[src/rtl/bnn_pkg.sv]
// Shared definitions for the binary-NN datapath: ceil-log2 helper, bipolar
// bit encoding and the default vector/beat/accumulator sizes that the
// activation/weight memory readers also use.
package bnn_pkg;

   localparam int DEF_VEC_W = 16;
   localparam int DEF_BEATS = 4;
   localparam int DEF_ACC_W = 12;

   // Bipolar encoding: a stored 1 stands for +1, a stored 0 for -1.
   localparam logic BIT_POS = 1'b1;
   localparam logic BIT_NEG = 1'b0;

   // Ceil-log2 with a floor of 1, usable in constant expressions.
   function automatic int clog2(input int value);
      int r;
      r = 1;
      for (int i = 1; i < 31; i++) begin
         r = ((32'sd1 <<< i) < value) ? (i + 1) : r;
      end
      return r;
   endfunction

endpackage

[src/rtl/bnn_xnor_acc_if.sv]
// Beat-in / neuron-out handshake bundle for bnn_xnor_acc.
// Optional macro BNN_XNOR_ACC_SAT_EN adds the saturation flag 'sat'.
interface bnn_xnor_acc_if #(
   parameter int VEC_W = 16,
   parameter int ACC_W = 12
);
   logic                    in_valid;
   logic                    in_ready;
   logic [VEC_W-1:0]        in_x;
   logic [VEC_W-1:0]        in_w;
   logic signed [ACC_W-1:0] thresh;
   logic                    out_valid;
   logic                    out_ready;
   logic signed [ACC_W-1:0] out_sum;
   logic                    out_bit;
   logic                    busy;
`ifdef BNN_XNOR_ACC_SAT_EN
   logic                    sat;
`endif

   // Producer/consumer side (memory readers + write-back buffer).
   modport master (
      output in_valid, in_x, in_w, thresh, out_ready,
      input  in_ready, out_valid, out_sum, out_bit, busy
`ifdef BNN_XNOR_ACC_SAT_EN
     ,input  sat
`endif
   );

   // Accumulator side.
   modport slave (
      input  in_valid, in_x, in_w, thresh, out_ready,
      output in_ready, out_valid, out_sum, out_bit, busy
`ifdef BNN_XNOR_ACC_SAT_EN
     ,output sat
`endif
   );

endinterface

[src/rtl/bnn_popcount.sv]
// Combinational population count of a VEC_W-bit vector.
module bnn_popcount
   import bnn_pkg::*;
#(
   parameter int VEC_W = 16
) (
   input  logic [VEC_W-1:0]              i_vec,
   output logic [clog2(VEC_W+1)-1:0]     o_cnt
);

   localparam int CNT_W = clog2(VEC_W + 1);

   logic [CNT_W-1:0] w_sum;

   // Sum every bit of the vector; synthesis balances this into an adder tree.
   always_comb begin
      w_sum = {CNT_W{1'b0}};
      for (int i = 0; i < VEC_W; i++) begin
         w_sum = w_sum + CNT_W'(i_vec[i]);
      end
   end

   assign o_cnt = w_sum;

endmodule

[src/rtl/bnn_xnor_acc.sv]
// Binary-NN neuron: per beat XNOR + popcount of x/w, bipolar contribution
// 2*pop - VEC_W accumulated over BEATS beats, then one signed sum and a
// thresholded activation bit through a one-deep output register.
// Optional macro BNN_XNOR_ACC_SAT_EN: saturating arithmetic plus 'sat' flag;
// without it the accumulator wraps modulo 2^ACC_W.
module bnn_xnor_acc
   import bnn_pkg::*;
#(
   parameter int VEC_W = DEF_VEC_W,
   parameter int BEATS = DEF_BEATS,
   parameter int ACC_W = DEF_ACC_W
) (
   input  logic            clk,
   input  logic            rst,
   bnn_xnor_acc_if.slave   bus
);

   localparam int BCNT_W = clog2(BEATS);
   localparam int PC_W   = clog2(VEC_W + 1);
   localparam int CW     = PC_W + 2;

   localparam logic [0:0] ST_ACCUM = 1'b0;
   localparam logic [0:0] ST_LAST  = 1'b1;

   logic [VEC_W-1:0]        w_xnor;
   logic [PC_W-1:0]         w_pcnt;
   logic signed [CW-1:0]    w_contrib;
   logic signed [ACC_W:0]   w_sum_wide;
   logic signed [ACC_W-1:0] w_sum;
   logic                    w_ge;
   logic                    w_in_ready;
   logic                    w_accept;
   logic [0:0]              w_state;

   logic signed [ACC_W-1:0] r_acc;
   logic [BCNT_W-1:0]       r_beat_cnt;
   logic                    r_out_valid;
   logic signed [ACC_W-1:0] r_out_sum;
   logic                    r_out_bit;

   logic signed [ACC_W-1:0] w_acc_nxt;
   logic [BCNT_W-1:0]       w_cnt_nxt;
   logic                    w_ov_nxt;
   logic signed [ACC_W-1:0] w_os_nxt;
   logic                    w_ob_nxt;

`ifdef BNN_XNOR_ACC_SAT_EN
   logic                    w_ovf;
   logic                    r_sat_stk;
   logic                    r_sat;
   logic                    w_stk_nxt;
   logic                    w_sat_nxt;
`endif

   // Matching bit positions contribute +1, mismatches -1.
   assign w_xnor = ~(bus.in_x ^ bus.in_w);

   bnn_popcount #(.VEC_W(VEC_W)) u_popcount (
      .i_vec (w_xnor),
      .o_cnt (w_pcnt)
   );

   assign w_contrib  = $signed({1'b0, w_pcnt, 1'b0}) - $signed(CW'(VEC_W));
   assign w_sum_wide = $signed({r_acc[ACC_W-1], r_acc}) + (ACC_W+1)'(w_contrib);

   // Form the accumulate result: wrap, or clamp when the extra sign bit disagrees.
   always_comb begin
`ifdef BNN_XNOR_ACC_SAT_EN
      w_ovf = w_sum_wide[ACC_W] ^ w_sum_wide[ACC_W-1];
      if (w_ovf) begin
         if (w_sum_wide[ACC_W]) begin
            w_sum = {1'b1, {(ACC_W-1){1'b0}}};
         end else begin
            w_sum = {1'b0, {(ACC_W-1){1'b1}}};
         end
      end else begin
         w_sum = w_sum_wide[ACC_W-1:0];
      end
`else
      w_sum = w_sum_wide[ACC_W-1:0];
`endif
   end

   assign w_ge       = (w_sum >= bus.thresh);
   assign w_in_ready = !r_out_valid || bus.out_ready;
   assign w_accept   = bus.in_valid && w_in_ready;
   assign w_state    = (r_beat_cnt == BCNT_W'(BEATS - 1)) ? ST_LAST : ST_ACCUM;

   // Next-state: accumulate on ordinary beats, publish and clear on the last one.
   always_comb begin
      w_acc_nxt = r_acc;
      w_cnt_nxt = r_beat_cnt;
      w_ov_nxt  = r_out_valid;
      w_os_nxt  = r_out_sum;
      w_ob_nxt  = r_out_bit;
`ifdef BNN_XNOR_ACC_SAT_EN
      w_stk_nxt = r_sat_stk;
      w_sat_nxt = r_sat;
`endif
      if (w_accept) begin
         case (w_state)
            ST_ACCUM: begin
               w_acc_nxt = w_sum;
               w_cnt_nxt = r_beat_cnt + BCNT_W'(1'b1);
               // Accepting implies the output slot is empty or draining now.
               w_ov_nxt  = 1'b0;
`ifdef BNN_XNOR_ACC_SAT_EN
               w_stk_nxt = r_sat_stk | w_ovf;
`endif
            end
            ST_LAST: begin
               w_acc_nxt = {ACC_W{1'b0}};
               w_cnt_nxt = {BCNT_W{1'b0}};
               w_ov_nxt  = 1'b1;
               w_os_nxt  = w_sum;
               w_ob_nxt  = w_ge;
`ifdef BNN_XNOR_ACC_SAT_EN
               w_sat_nxt = r_sat_stk | w_ovf;
               w_stk_nxt = 1'b0;
`endif
            end
            default: begin
               w_acc_nxt = {ACC_W{1'b0}};
               w_cnt_nxt = {BCNT_W{1'b0}};
               w_ov_nxt  = 1'b0;
            end
         endcase
      end else if (r_out_valid && bus.out_ready) begin
         w_ov_nxt = 1'b0;
      end else begin
         w_ov_nxt = r_out_valid;
      end
   end

   // State registers; reset abandons any partially accumulated neuron.
   always_ff @(posedge clk or posedge rst) begin
      if (rst) begin
         r_acc       <= {ACC_W{1'b0}};
         r_beat_cnt  <= {BCNT_W{1'b0}};
         r_out_valid <= 1'b0;
         r_out_sum   <= {ACC_W{1'b0}};
         r_out_bit   <= 1'b0;
`ifdef BNN_XNOR_ACC_SAT_EN
         r_sat_stk   <= 1'b0;
         r_sat       <= 1'b0;
`endif
      end else begin
         r_acc       <= w_acc_nxt;
         r_beat_cnt  <= w_cnt_nxt;
         r_out_valid <= w_ov_nxt;
         r_out_sum   <= w_os_nxt;
         r_out_bit   <= w_ob_nxt;
`ifdef BNN_XNOR_ACC_SAT_EN
         r_sat_stk   <= w_stk_nxt;
         r_sat       <= w_sat_nxt;
`endif
      end
   end

   assign bus.in_ready  = w_in_ready;
   assign bus.out_valid = r_out_valid;
   assign bus.out_sum   = r_out_sum;
   assign bus.out_bit   = r_out_bit;
   assign bus.busy      = (r_beat_cnt != {BCNT_W{1'b0}});
`ifdef BNN_XNOR_ACC_SAT_EN
   assign bus.sat       = r_sat;
`endif

endmodule

[src/flat_wrapper.sv]
// flat-port wrapper written by rule: the top's interface ports become plain ports
module bnn_xnor_acc_flat import bnn_pkg::*;
#(
   parameter int VEC_W = DEF_VEC_W,
   parameter int BEATS = DEF_BEATS,
   parameter int ACC_W = DEF_ACC_W
)
  (clk, rst, bus_in_valid, bus_in_x, bus_in_w, bus_thresh, bus_out_ready, bus_in_ready, bus_out_valid, bus_out_sum, bus_out_bit, bus_busy);
  bnn_xnor_acc_if #(.VEC_W(VEC_W), .ACC_W(ACC_W)) bus_i ();
  input  logic clk;
  input  logic rst;
  input wire logic [$bits(bus_i.in_valid)-1:0] bus_in_valid;
  input wire logic [$bits(bus_i.in_x)-1:0] bus_in_x;
  input wire logic [$bits(bus_i.in_w)-1:0] bus_in_w;
  input wire logic [$bits(bus_i.thresh)-1:0] bus_thresh;
  input wire logic [$bits(bus_i.out_ready)-1:0] bus_out_ready;
  output wire logic [$bits(bus_i.in_ready)-1:0] bus_in_ready;
  output wire logic [$bits(bus_i.out_valid)-1:0] bus_out_valid;
  output wire logic [$bits(bus_i.out_sum)-1:0] bus_out_sum;
  output wire logic [$bits(bus_i.out_bit)-1:0] bus_out_bit;
  output wire logic [$bits(bus_i.busy)-1:0] bus_busy;
  assign bus_i.in_valid = bus_in_valid;
  assign bus_i.in_x = bus_in_x;
  assign bus_i.in_w = bus_in_w;
  assign bus_i.thresh = bus_thresh;
  assign bus_i.out_ready = bus_out_ready;
  assign bus_in_ready = bus_i.in_ready;
  assign bus_out_valid = bus_i.out_valid;
  assign bus_out_sum = bus_i.out_sum;
  assign bus_out_bit = bus_i.out_bit;
  assign bus_busy = bus_i.busy;
  bnn_xnor_acc #(.VEC_W(VEC_W), .BEATS(BEATS), .ACC_W(ACC_W)) u_core (.clk(clk), .rst(rst), .bus(bus_i));
endmodule
[config.mk]
export PLATFORM = asap7
export DESIGN_NAME = bnn_xnor_acc_flat
export DESIGN_NICKNAME = d
export VERILOG_FILES = /design/src/rtl/bnn_pkg.sv /design/src/rtl/bnn_xnor_acc_if.sv /design/src/rtl/bnn_popcount.sv /design/src/rtl/bnn_xnor_acc.sv /design/src/flat_wrapper.sv
export SDC_FILE = /design/constraint.sdc
export NUM_CORES = 1
export LEC_CHECK = 0
export BUFFER_PORTS_ARGS = -buffer_cell BUFx2_ASAP7_75t_R
export CAP_MARGIN = 20
export CORE_UTILIZATION = 60
export CORNER = TC
export CTS_BUF_LIST = BUFx16f_ASAP7_75t_R
export DETAILED_ROUTE_END_ITERATION = 10
export PLACE_DENSITY = 0.88
export SETUP_SLACK_MARGIN = 5.0
export SYNTH_ARGS = -nofsm -noshare
export SYNTH_HDL_FRONTEND = slang
export SYNTH_HIERARCHICAL = 1
export SYNTH_MINIMUM_KEEP_SIZE = 0
export SYNTH_SLANG_ARGS = --single-unit
[constraint.sdc]
# times in ps, capacitances in fF
create_clock -name clk -period 1950 [get_ports clk]
set_input_delay 292.5 -clock clk [delete_from_list [all_inputs] [get_ports clk]]
set_output_delay 292.5 -clock clk [all_outputs]
set_load 0.5 [all_outputs]
==> results.json, run 1 <==
{
  "io-pin-count": 64,
  "final_common_cell": "BUFx2",
  "nets": 417,
  "syn_inst": 280,
  "start_util_pct": 62.0,
  "hp-class": "register to register",
  "crit_fanout": 5,
  "numCtsBuffers": 3,
  "path_cells": "BUFx2, XNOR2x2, INVx1, FAx1, INVx1, FAx1, INVx1, FAx1, INVx1, FAx1, INVx1, FAx1, AND2x2, FAx1, MAJx2, MAJx2, MAJx2, MAJx2, MAJx2, OA211x2, OR5x1, AOI21x1",
  "gp_congestion": 0.528,
  "final_max_slew_viol_count": 0,
  "grt.overflow.total": 0,
  "area_growth_pct": 20.0,
  "period_minus_slack_ps": 1129,
  "wl_m2_um": 194,
  "cts_resized": 0,
  "seqCellArea_um2": 9.86,
  "syn_area_um2": 36.2,
  "cp.depth": 22,
  "tritoncts": "done",
  "cp-start-kind": "input pin",
  "place_inst": 409,
  "cts_sinks": 26,
  "wl_m4_um": 56,
  "yosys_warnings": 34,
  "drc": 0,
  "avgRoutedWirePerCell_um": 1.52,
  "grt_pass1_wl_mm": 1.06,
  "criticalPathCategory": "input pin to register",
  "path_common_cell": "FAx1",
  "clk_pin_slew_ps": 13,
  "drt-pass1-iter-count": 4,
  "crit_slowest_cell": "FAx1",
  "setup_viol": 0,
  "hold_viol": 0,
  "fin_area_um2": 43.5,
  "postCtsSetupBuffers": 0,
  "synth.avg_cell_area_um2": 0.129,
  "die_h_um": 9.77,
  "drive_gt1_share_pct": 43.1,
  "core_um2": 58.4,
  "multi_input_area_um2": 22.7,
  "critPathCaptureType": "register",
  "vias": 2524,
  "worst_pin_slew_ps": 220,
  "n_fill_cell": 269,
  "cp_top_family": "adder cells",
  "track_usage_pct": 8.26,
  "synth-seq-cells": 26,
  "totalWireLength_um": 626,
  "worstPathArrival_ps": 1147,
  "reg2reg_depth": 11,
  "rsz0062_at_grt": "false",
  "dp_hpwl_um": 519,
  "whs_path_depth": 1,
  "finClkSkew_ps": 2.61,
  "dpl_cell_area_um2": 42.4,
  "grt_start_max_net_pins": 27,
  "cp.required_ps": 1969,
  "clockBufferDepth": 2,
  "grt_pass1_vias": 2595,
  "slowest_delay_ps": 104,
  "rows": 28,
  "critPathBufInv": 6,
  "setup_tns_ps": 0,
  "fmax_ghz": 0.886,
  "dieArea_um2": 95.4,
  "wl_m3_um": 334,
  "status": "finished, final reports clean",
  "port_buffers": 62,
  "drv_cap": 0,
  "synth_cell_types": 39,
  "htree_levels": 1,
  "vias_per_cell": 6.11,
  "ant_nets": 0,
  "period_share_pct": 57.9,
  "drt_iter0_drc": 30,
  "die_x_um": 9.77,
  "diodes": 0,
  "postCtsHoldBufs": 0,
  "stdcell_count": 413,
  "final_cell_mix": "BUFx2 (62), INVx1 (52), XNOR2x2 (32), DFFASRHQNx1 (26), TIEHIx1 (26)",
  "maxSlewHeadroom_pct": 31.2,
  "cts_root_buf": "BUFx16f",
  "ys_seq_area_share_pct": 27.2,
  "clkLatencyLatePin_ps": 38
}
==> worst paths after layout <==
path | startpoint | endpoint | slack (ps)
worst min-delay path | u_core/r_acc[11] | u_core/r_acc[11] | 62
worst min register to register | u_core/r_acc[11] | u_core/r_acc[11] | 62
max in group asynchronous | rst | u_core/r_acc[9] | 1603
worst max register to register | u_core/r_acc[1] | u_core/bus.out_bit | 1471
min in group asynchronous | rst | u_core/r_acc[3] | 309
worst max-delay path | bus_in_x[3] | u_core/bus.out_bit | 821
==> cells by family after synthesis <==
kind of cell | after synthesis | synth area share, %
flip-flops | 26 | 27.2
AND/OR/NAND/NOR | 73 | 18.5
adder cells (fa/ha/maj) | 20 | 9.46
buffers and inverters | 69 | 9.74
other | 2 | 0.242
AO/OA/AOI/OAI | 52 | 18.0
XOR/XNOR | 38 | 16.9
==> sequential cells by signal (all words and copies together), names as in the netlist <==
| name | cells |
|---|---|
| u_core/bus.out_sum | 11 |
| u_core/bus.out_bit | 1 |
| u_core/r_acc | 11 |
| u_core/r_beat_cnt | 2 |
| u_core/bus.out_valid | 1 |
==> per-layer routing <==
metal	global-route usage, %	vias up
M4	3.23	43
M5	3.32	2
M7	0	-
M6	0	0
M2	15.3	1342
M1	-	1002
M3	18.3	135
==> per-stage QoR <==
stage	util, %	hold slack (ps)	setup WS, ps
after CTS	74.5	61.0	821
after detailed placement	72.7	60.6	783
after global routing	74.5	63.2	785
final	74.5	62.0	821
after global placement	72.7	58.8	814
after floorplan	-	57.4	868
==> synth_stat cells, drive strengths merged <==
cell type | count | area, um2
AO221 | 1 | 0.146
AO22 | 2 | 0.277
AOI211 | 1 | 0.175
FA | 11 | 2.25
AO21 | 10 | 0.875
OR2 | 8 | 0.700
OA22 | 2 | 0.292
XOR2 | 5 | 0.802
AND2 | 10 | 0.875
INV | 55 | 2.49
OR5 | 4 | 0.467
OA21 | 11 | 1.12
AOI22 | 2 | 0.292
NOR2 | 9 | 0.787
AOI21 | 1 | 0.117
NOR3 | 1 | 0.160
OA31 | 2 | 0.437
AND3 | 8 | 0.700
DFFASRHQN | 26 | 9.86
AND5 | 1 | 0.117
OAI21 | 4 | 0.467
OR4 | 1 | 0.102
OAI22 | 11 | 1.60
MAJ | 9 | 1.18
AND4 | 6 | 0.612
OA221 | 1 | 0.233
NAND2 | 21 | 1.84
OA211 | 4 | 0.467
TIELO | 1 | 0.0437
BUF | 14 | 1.04
XNOR2 | 33 | 5.31
OR3 | 4 | 0.350
TIEHI | 1 | 0.0437
==> cell type report <==
cell class              count  area share, %
well taps                  56           3.76
clock inverters             1          0.168
multi-input cells         183           52.3
clock buffers               3           2.21
inverters                  55           5.74
tie cells                  27           2.72
repair buffers             62           10.4
flip-flops and latches     26           22.7
Power of run 1 is left out: the tool's default activity adds up to more than one toggle a clock period on the data nets, which glitch-free logic cannot reach.
==> run 2, diff against run 1 <==
--- a/config.mk
+++ b/config.mk
@@ -7,11 +7,11 @@
 export LEC_CHECK = 0
 export BUFFER_PORTS_ARGS = -buffer_cell BUFx2_ASAP7_75t_R
 export CAP_MARGIN = 20
-export CORE_UTILIZATION = 60
+export CORE_UTILIZATION = 56
 export CORNER = TC
 export CTS_BUF_LIST = BUFx16f_ASAP7_75t_R
 export DETAILED_ROUTE_END_ITERATION = 10
-export PLACE_DENSITY = 0.88
+export PLACE_DENSITY = 0.83
 export SETUP_SLACK_MARGIN = 5.0
 export SYNTH_ARGS = -nofsm -noshare
 export SYNTH_HDL_FRONTEND = slang
==> constraint.sdc (replaced) <==
# times in ps, capacitances in fF
create_clock -name clk -period 1120 [get_ports clk]
set_input_delay 168 -clock clk [delete_from_list [all_inputs] [get_ports clk]]
set_output_delay 168 -clock clk [all_outputs]
set_load 0.5 [all_outputs]
==> run 2 against run 1 <==
Compared with the run above: hold slack got worse by 2.1 ps; core utilization shrank 5.0 points; via count up 1.2%; critical path depth is the same; register-to-register slack worse by 820 ps; final cell count grew 0.24%; die area is 5.6% higher; global-route usage shrank 0.80 points; first-iteration DRC count fell by 13%; design area about the same.
==> results.json, run 2 (synthesis results as in run 1) <==
{
  "grt.overflow.total": 0,
  "drc": 0,
  "setup_tns_ps": 0,
  "htree_levels": 1,
  "io-pin-count": 64,
  "grt_start_max_net_pins": 27,
  "worstPathArrival_ps": 992,
  "dieArea_um2": 101,
  "critPathCaptureType": "register",
  "avgRoutedWirePerCell_um": 1.45,
  "pre_cts_ws_ps": 96.2,
  "vias": 2555,
  "wl_m4_um": 59,
  "clkLatencyLatePin_ps": 37,
  "multi_input_area_um2": 22.7,
  "track_usage_pct": 7.46,
  "final_max_slew_viol_count": 0,
  "rows": 29,
  "setup_viol": 0,
  "wl_m2_um": 199,
  "grt_pass1_wl_mm": 1.01,
  "drv_cap": 0,
  "hold_viol": 0,
  "postCtsSetupBuffers": 0,
  "cp.required_ps": 1137,
  "seqCellArea_um2": 9.86,
  "fmax_ghz": 1.03,
  "crit_fanout": 5,
  "clockBufferDepth": 2,
  "worst_pin_slew_ps": 220,
  "final_common_cell": "BUFx2",
  "cts_root_buf": "BUFx16f",
  "drt-pass1-iter-count": 3,
  "wl_m3_um": 310,
  "port_buffers": 62,
  "period_share_pct": 87.1,
  "die_h_um": 10.0,
  "cp-start-kind": "input pin",
  "dp_hpwl_um": 513,
  "vias_per_cell": 6.17,
  "tritoncts": "done",
  "period_minus_slack_ps": 975,
  "cts_resized": 0,
  "grt_pass1_vias": 2541,
  "area_growth_pct": 20.0,
  "hp-class": "register to register",
  "rsz0062_at_grt": "false",
  "gp_congestion": 0.526,
  "start_util_pct": 57.9,
  "totalWireLength_um": 599,
  "finClkSkew_ps": 1.53,
  "worst_slack_ps": 145,
  "numCtsBuffers": 3,
  "cts_sinks": 26,
  "clk_pin_slew_ps": 11,
  "diodes": 0,
  "maxSlewHeadroom_pct": 31.3,
  "core_um2": 62.6,
  "die_x_um": 10.0,
  "routed.top_layer": "M5",
  "final_cell_mix": "BUFx2 (62), INVx1 (52), XNOR2x2 (32), DFFASRHQNx1 (26), TIEHIx1 (26)",
  "ant_nets": 0,
  "drt_iter0_drc": 26,
  "criticalPathCategory": "input pin to register",
  "postCtsHoldBufs": 0,
  "nets": 417,
  "status": "finished, final reports clean",
  "drive_gt1_share_pct": 43.0,
  "n_fill_cell": 300
}
## run 2: metal layers
metal,global-route usage (%),vias up
M7,0,-
M6,0,0
M5,2.17,0
M4,2.86,42
M3,16.3,153
M2,14.7,1359
M1,-,1001
## run 2: worst max-delay path: stages
cell,delay [ps]
BUFx2,16
XNOR2x2,28
INVx1,12
FAx1,57
INVx1,20
FAx1,42
INVx1,17
FAx1,48
INVx1,17
FAx1,65
INVx1,18
FAx1,100
AND2x2,46
FAx1,79
MAJx2,46
MAJx2,29
MAJx2,28
MAJx2,28
MAJx2,27
OA211x2,36
OR5x1,49
AOI21x1,12
## run 2: through the flow
step	area, um2	cells	hold slack, ps	utilization (%)
finish	43.4	414	59.8	69.4
CTS	43.4	414	60.5	69.4
detailed placement	42.5	411	60.7	67.9
global route	43.4	414	62.0	69.4
floorplan	37.3	305	57.4	-
global placement	42.5	411	59.3	67.9
## run 2: path summary, 6_finish.rpt
kind / cells past startpoint / slack [ps] / end / start
min: 1 / 60 / u_core/r_acc[11] / u_core/r_acc[11]
min in group asynchronous: 2 / 186 / u_core/bus.out_sum[1] / rst
max reg2reg: 11 / 651 / u_core/bus.out_bit / u_core/r_acc[1]
max: 22 / 145 / u_core/bus.out_bit / bus_in_x[3]
max in group asynchronous: 2 / 897 / u_core/r_acc[8] / rst
min reg2reg: 1 / 60 / u_core/r_acc[11] / u_core/r_acc[11]
## run 2: cell type report
type                       instances  share of cell area (%)
multi-input combinational        183                    52.3
sequential                        26                    22.7
timing repair buffer              62                    10.4
inverter                          55                    5.74
tap                               58                    3.89
tie                               27                    2.72
clock buffer                       3                    2.21
Power of run 2 is left out for the same reason.
==> run 3, diff against run 2 <==
--- a/config.mk
+++ b/config.mk
@@ -15,6 +15,4 @@
 export SETUP_SLACK_MARGIN = 5.0
 export SYNTH_ARGS = -nofsm -noshare
 export SYNTH_HDL_FRONTEND = slang
-export SYNTH_HIERARCHICAL = 1
-export SYNTH_MINIMUM_KEEP_SIZE = 0
 export SYNTH_SLANG_ARGS = --single-unit
==> run 3 against run 2 <==
Compared with the run above: critical path depth is the same; die area down 0.18%; area after synthesis down 0.24%; flip-flop and latch count did not move; global-route usage rose by 0.38 points; non-clock buffer count unchanged; core utilization is 0.16 points lower.
==> results.json, run 3 <==
{
  "criticalPathCategory": "input pin to register",
  "clk_pin_slew_ps": 12,
  "start_util_pct": 57.7,
  "setup_tns_ps": 0,
  "area_growth_pct": 20.0,
  "numCtsBuffers": 3,
  "rsz0062_at_grt": "false",
  "r2r_slack_ps": 672,
  "rows": 29,
  "reg2reg_depth": 13,
  "final_max_slew_viol_count": 0,
  "core_um2": 62.6,
  "io-pin-count": 64,
  "routed.top_layer": "M5",
  "synth_ff_type": "DFFASRHQNx1",
  "wl_m3_um": 310,
  "clockBufferDepth": 2,
  "synth.avg_cell_area_um2": 0.133,
  "grt_pass1_vias": 2572,
  "postCtsHoldBufs": 0,
  "setup_viol": 0,
  "cts_sinks": 26,
  "drive_gt1_share_pct": 43.0,
  "ys_seq_area_share_pct": 27.3,
  "wl_m4_um": 59,
  "async_flop_share_pct": 100,
  "maxSlewHeadroom_pct": 30.2,
  "whs_path_depth": 1,
  "final_common_cell": "BUFx2",
  "htree_levels": 1,
  "grt_start_max_net_pins": 27,
  "diodes": 0,
  "finClkSkew_ps": 2.59,
  "stdcell_count": 409,
  "drc": 0,
  "avgRoutedWirePerCell_um": 1.51,
  "yosysTopAreaCell": "DFFASRHQNx1",
  "gp_congestion": 0.555,
  "synth_cell_types": 41,
  "crit_fanout": 5,
  "synth-seq-cells": 26,
  "fmax_ghz": 1.03,
  "totalWireLength_um": 617,
  "worstPathArrival_ps": 998,
  "ant_nets": 0,
  "syn_area_um2": 36.1,
  "drt-pass1-iter-count": 4,
  "grt.overflow.total": 0,
  "worst_pin_slew_ps": 224,
  "drt_iter0_drc": 40,
  "cp-start-kind": "input pin",
  "drv_cap": 0,
  "final_cell_mix": "BUFx2 (62), INVx1 (46), DFFASRHQNx1 (26), TIEHIx1 (26), XNOR2x2 (25)",
  "yosys-top-cells-count": "INVx1 (46), DFFASRHQNx1 (26), XNOR2x2 (25)",
  "dp_hpwl_um": 526,
  "yosysMostFrequentCell": "INVx1",
  "yosys_warnings": 1,
  "grt_pass1_wl_mm": 1.06,
  "die_h_um": 10.0,
  "synth_top_area_share_pct": 27.3,
  "vias": 2521,
  "period_minus_slack_ps": 968,
  "status": "finished, final reports clean",
  "wl_m2_um": 219,
  "clkLatencyLatePin_ps": 38,
  "dieArea_um2": 101,
  "synthTopCellsByArea": "DFFASRHQNx1 (27%), XNOR2x2 (11%), FAx1 (6.2%), INVx1 (5.6%), XOR2x2 (4.4%)",
  "place_inst": 405,
  "hold_viol": 0,
  "hp-class": "register to register",
  "nets": 411,
  "cts_root_buf": "BUFx16f",
  "track_usage_pct": 7.84,
  "cp.required_ps": 1150,
  "port_buffers": 62,
  "postCtsSetupBuffers": 0,
  "critPathCaptureType": "register",
  "period_share_pct": 86.4,
  "syn_inst": 271,
  "vias_per_cell": 6.16,
  "cts_resized": 0,
  "tritoncts": "done",
  "die_x_um": 10.0
}
-- run 3: logic make-up after synthesis --
group | after synthesis | synth area share, %
simple gates | 66 | 16.9
flops | 26 | 27.3
buf+inv | 57 | 8.64
xor+xnor | 39 | 17.5
compound gates | 64 | 21.0
fa+ha+maj | 17 | 8.39
other cells | 2 | 0.242
-- run 3: final cells by class --
cell class                 instances  area [um2]
timing repair buffer              62        4.52
clock buffer                       3       0.962
fill                             335        19.2
clock inverter                     1      0.0583
inverter                          46        2.01
tie                               27        1.18
multi-input combinational        186        23.1
tap                               58        1.69
sequential                        26        9.86
-- run 3: final timing paths --
check                                  endpoint        startpoint
max                          u_core.bus.out_bit       bus_in_w[2]
min                            u_core.r_acc[11]  u_core.r_acc[11]
max reg2reg                  u_core.bus.out_bit   u_core.r_acc[1]
min reg2reg                    u_core.r_acc[11]  u_core.r_acc[11]
max in group asynchronous  u_core.r_beat_cnt[0]               rst
min in group asynchronous       u_core.r_acc[1]               rst
-- run 3: metrics by stage --
| stage | hold WS (ps) | setup WS, ps | instance area [um2] | utilization, % |
|---|---|---|---|---|
| 2_1_floorplan | 58.5 | 186 | 37.2 | - |
| 3_3_place_gp | 60.4 | 136 | 42.3 | 67.6 |
| 3_5_place_dp | 61.2 | 108 | 42.3 | 67.6 |
| 4_1_cts | 61.0 | 147 | 43.3 | 69.3 |
| 5_1_grt | 63.3 | 115 | 43.3 | 69.3 |
| 6_report | 61.0 | 152 | 43.3 | 69.3 |
-- run 3: worst max-delay path, stage by stage --
cell and delay (ps):
BUFx2 15, XNOR2x2 37, FAx1 54, INVx1 18, FAx1 51, INVx1 21
FAx1 57, INVx1 21, FAx1 85, OR2x2 41, FAx1 64, INVx1 29
FAx1 87, AO21x1 38, AO21x1 21, AO22x1 27, MAJx2 28, OA21x2 17
OA22x2 26, MAJx2 27, OA211x2 30, OA211x2 32
-- run 3: layer usage --
layer	GRT usage, %	up-vias
M1	-	992
M2	16.4	1378
M3	16.7	122
M4	2.16	29
M5	2.72	0
M6	0	0
M7	0	-
Power of run 3 is left out for the same reason.
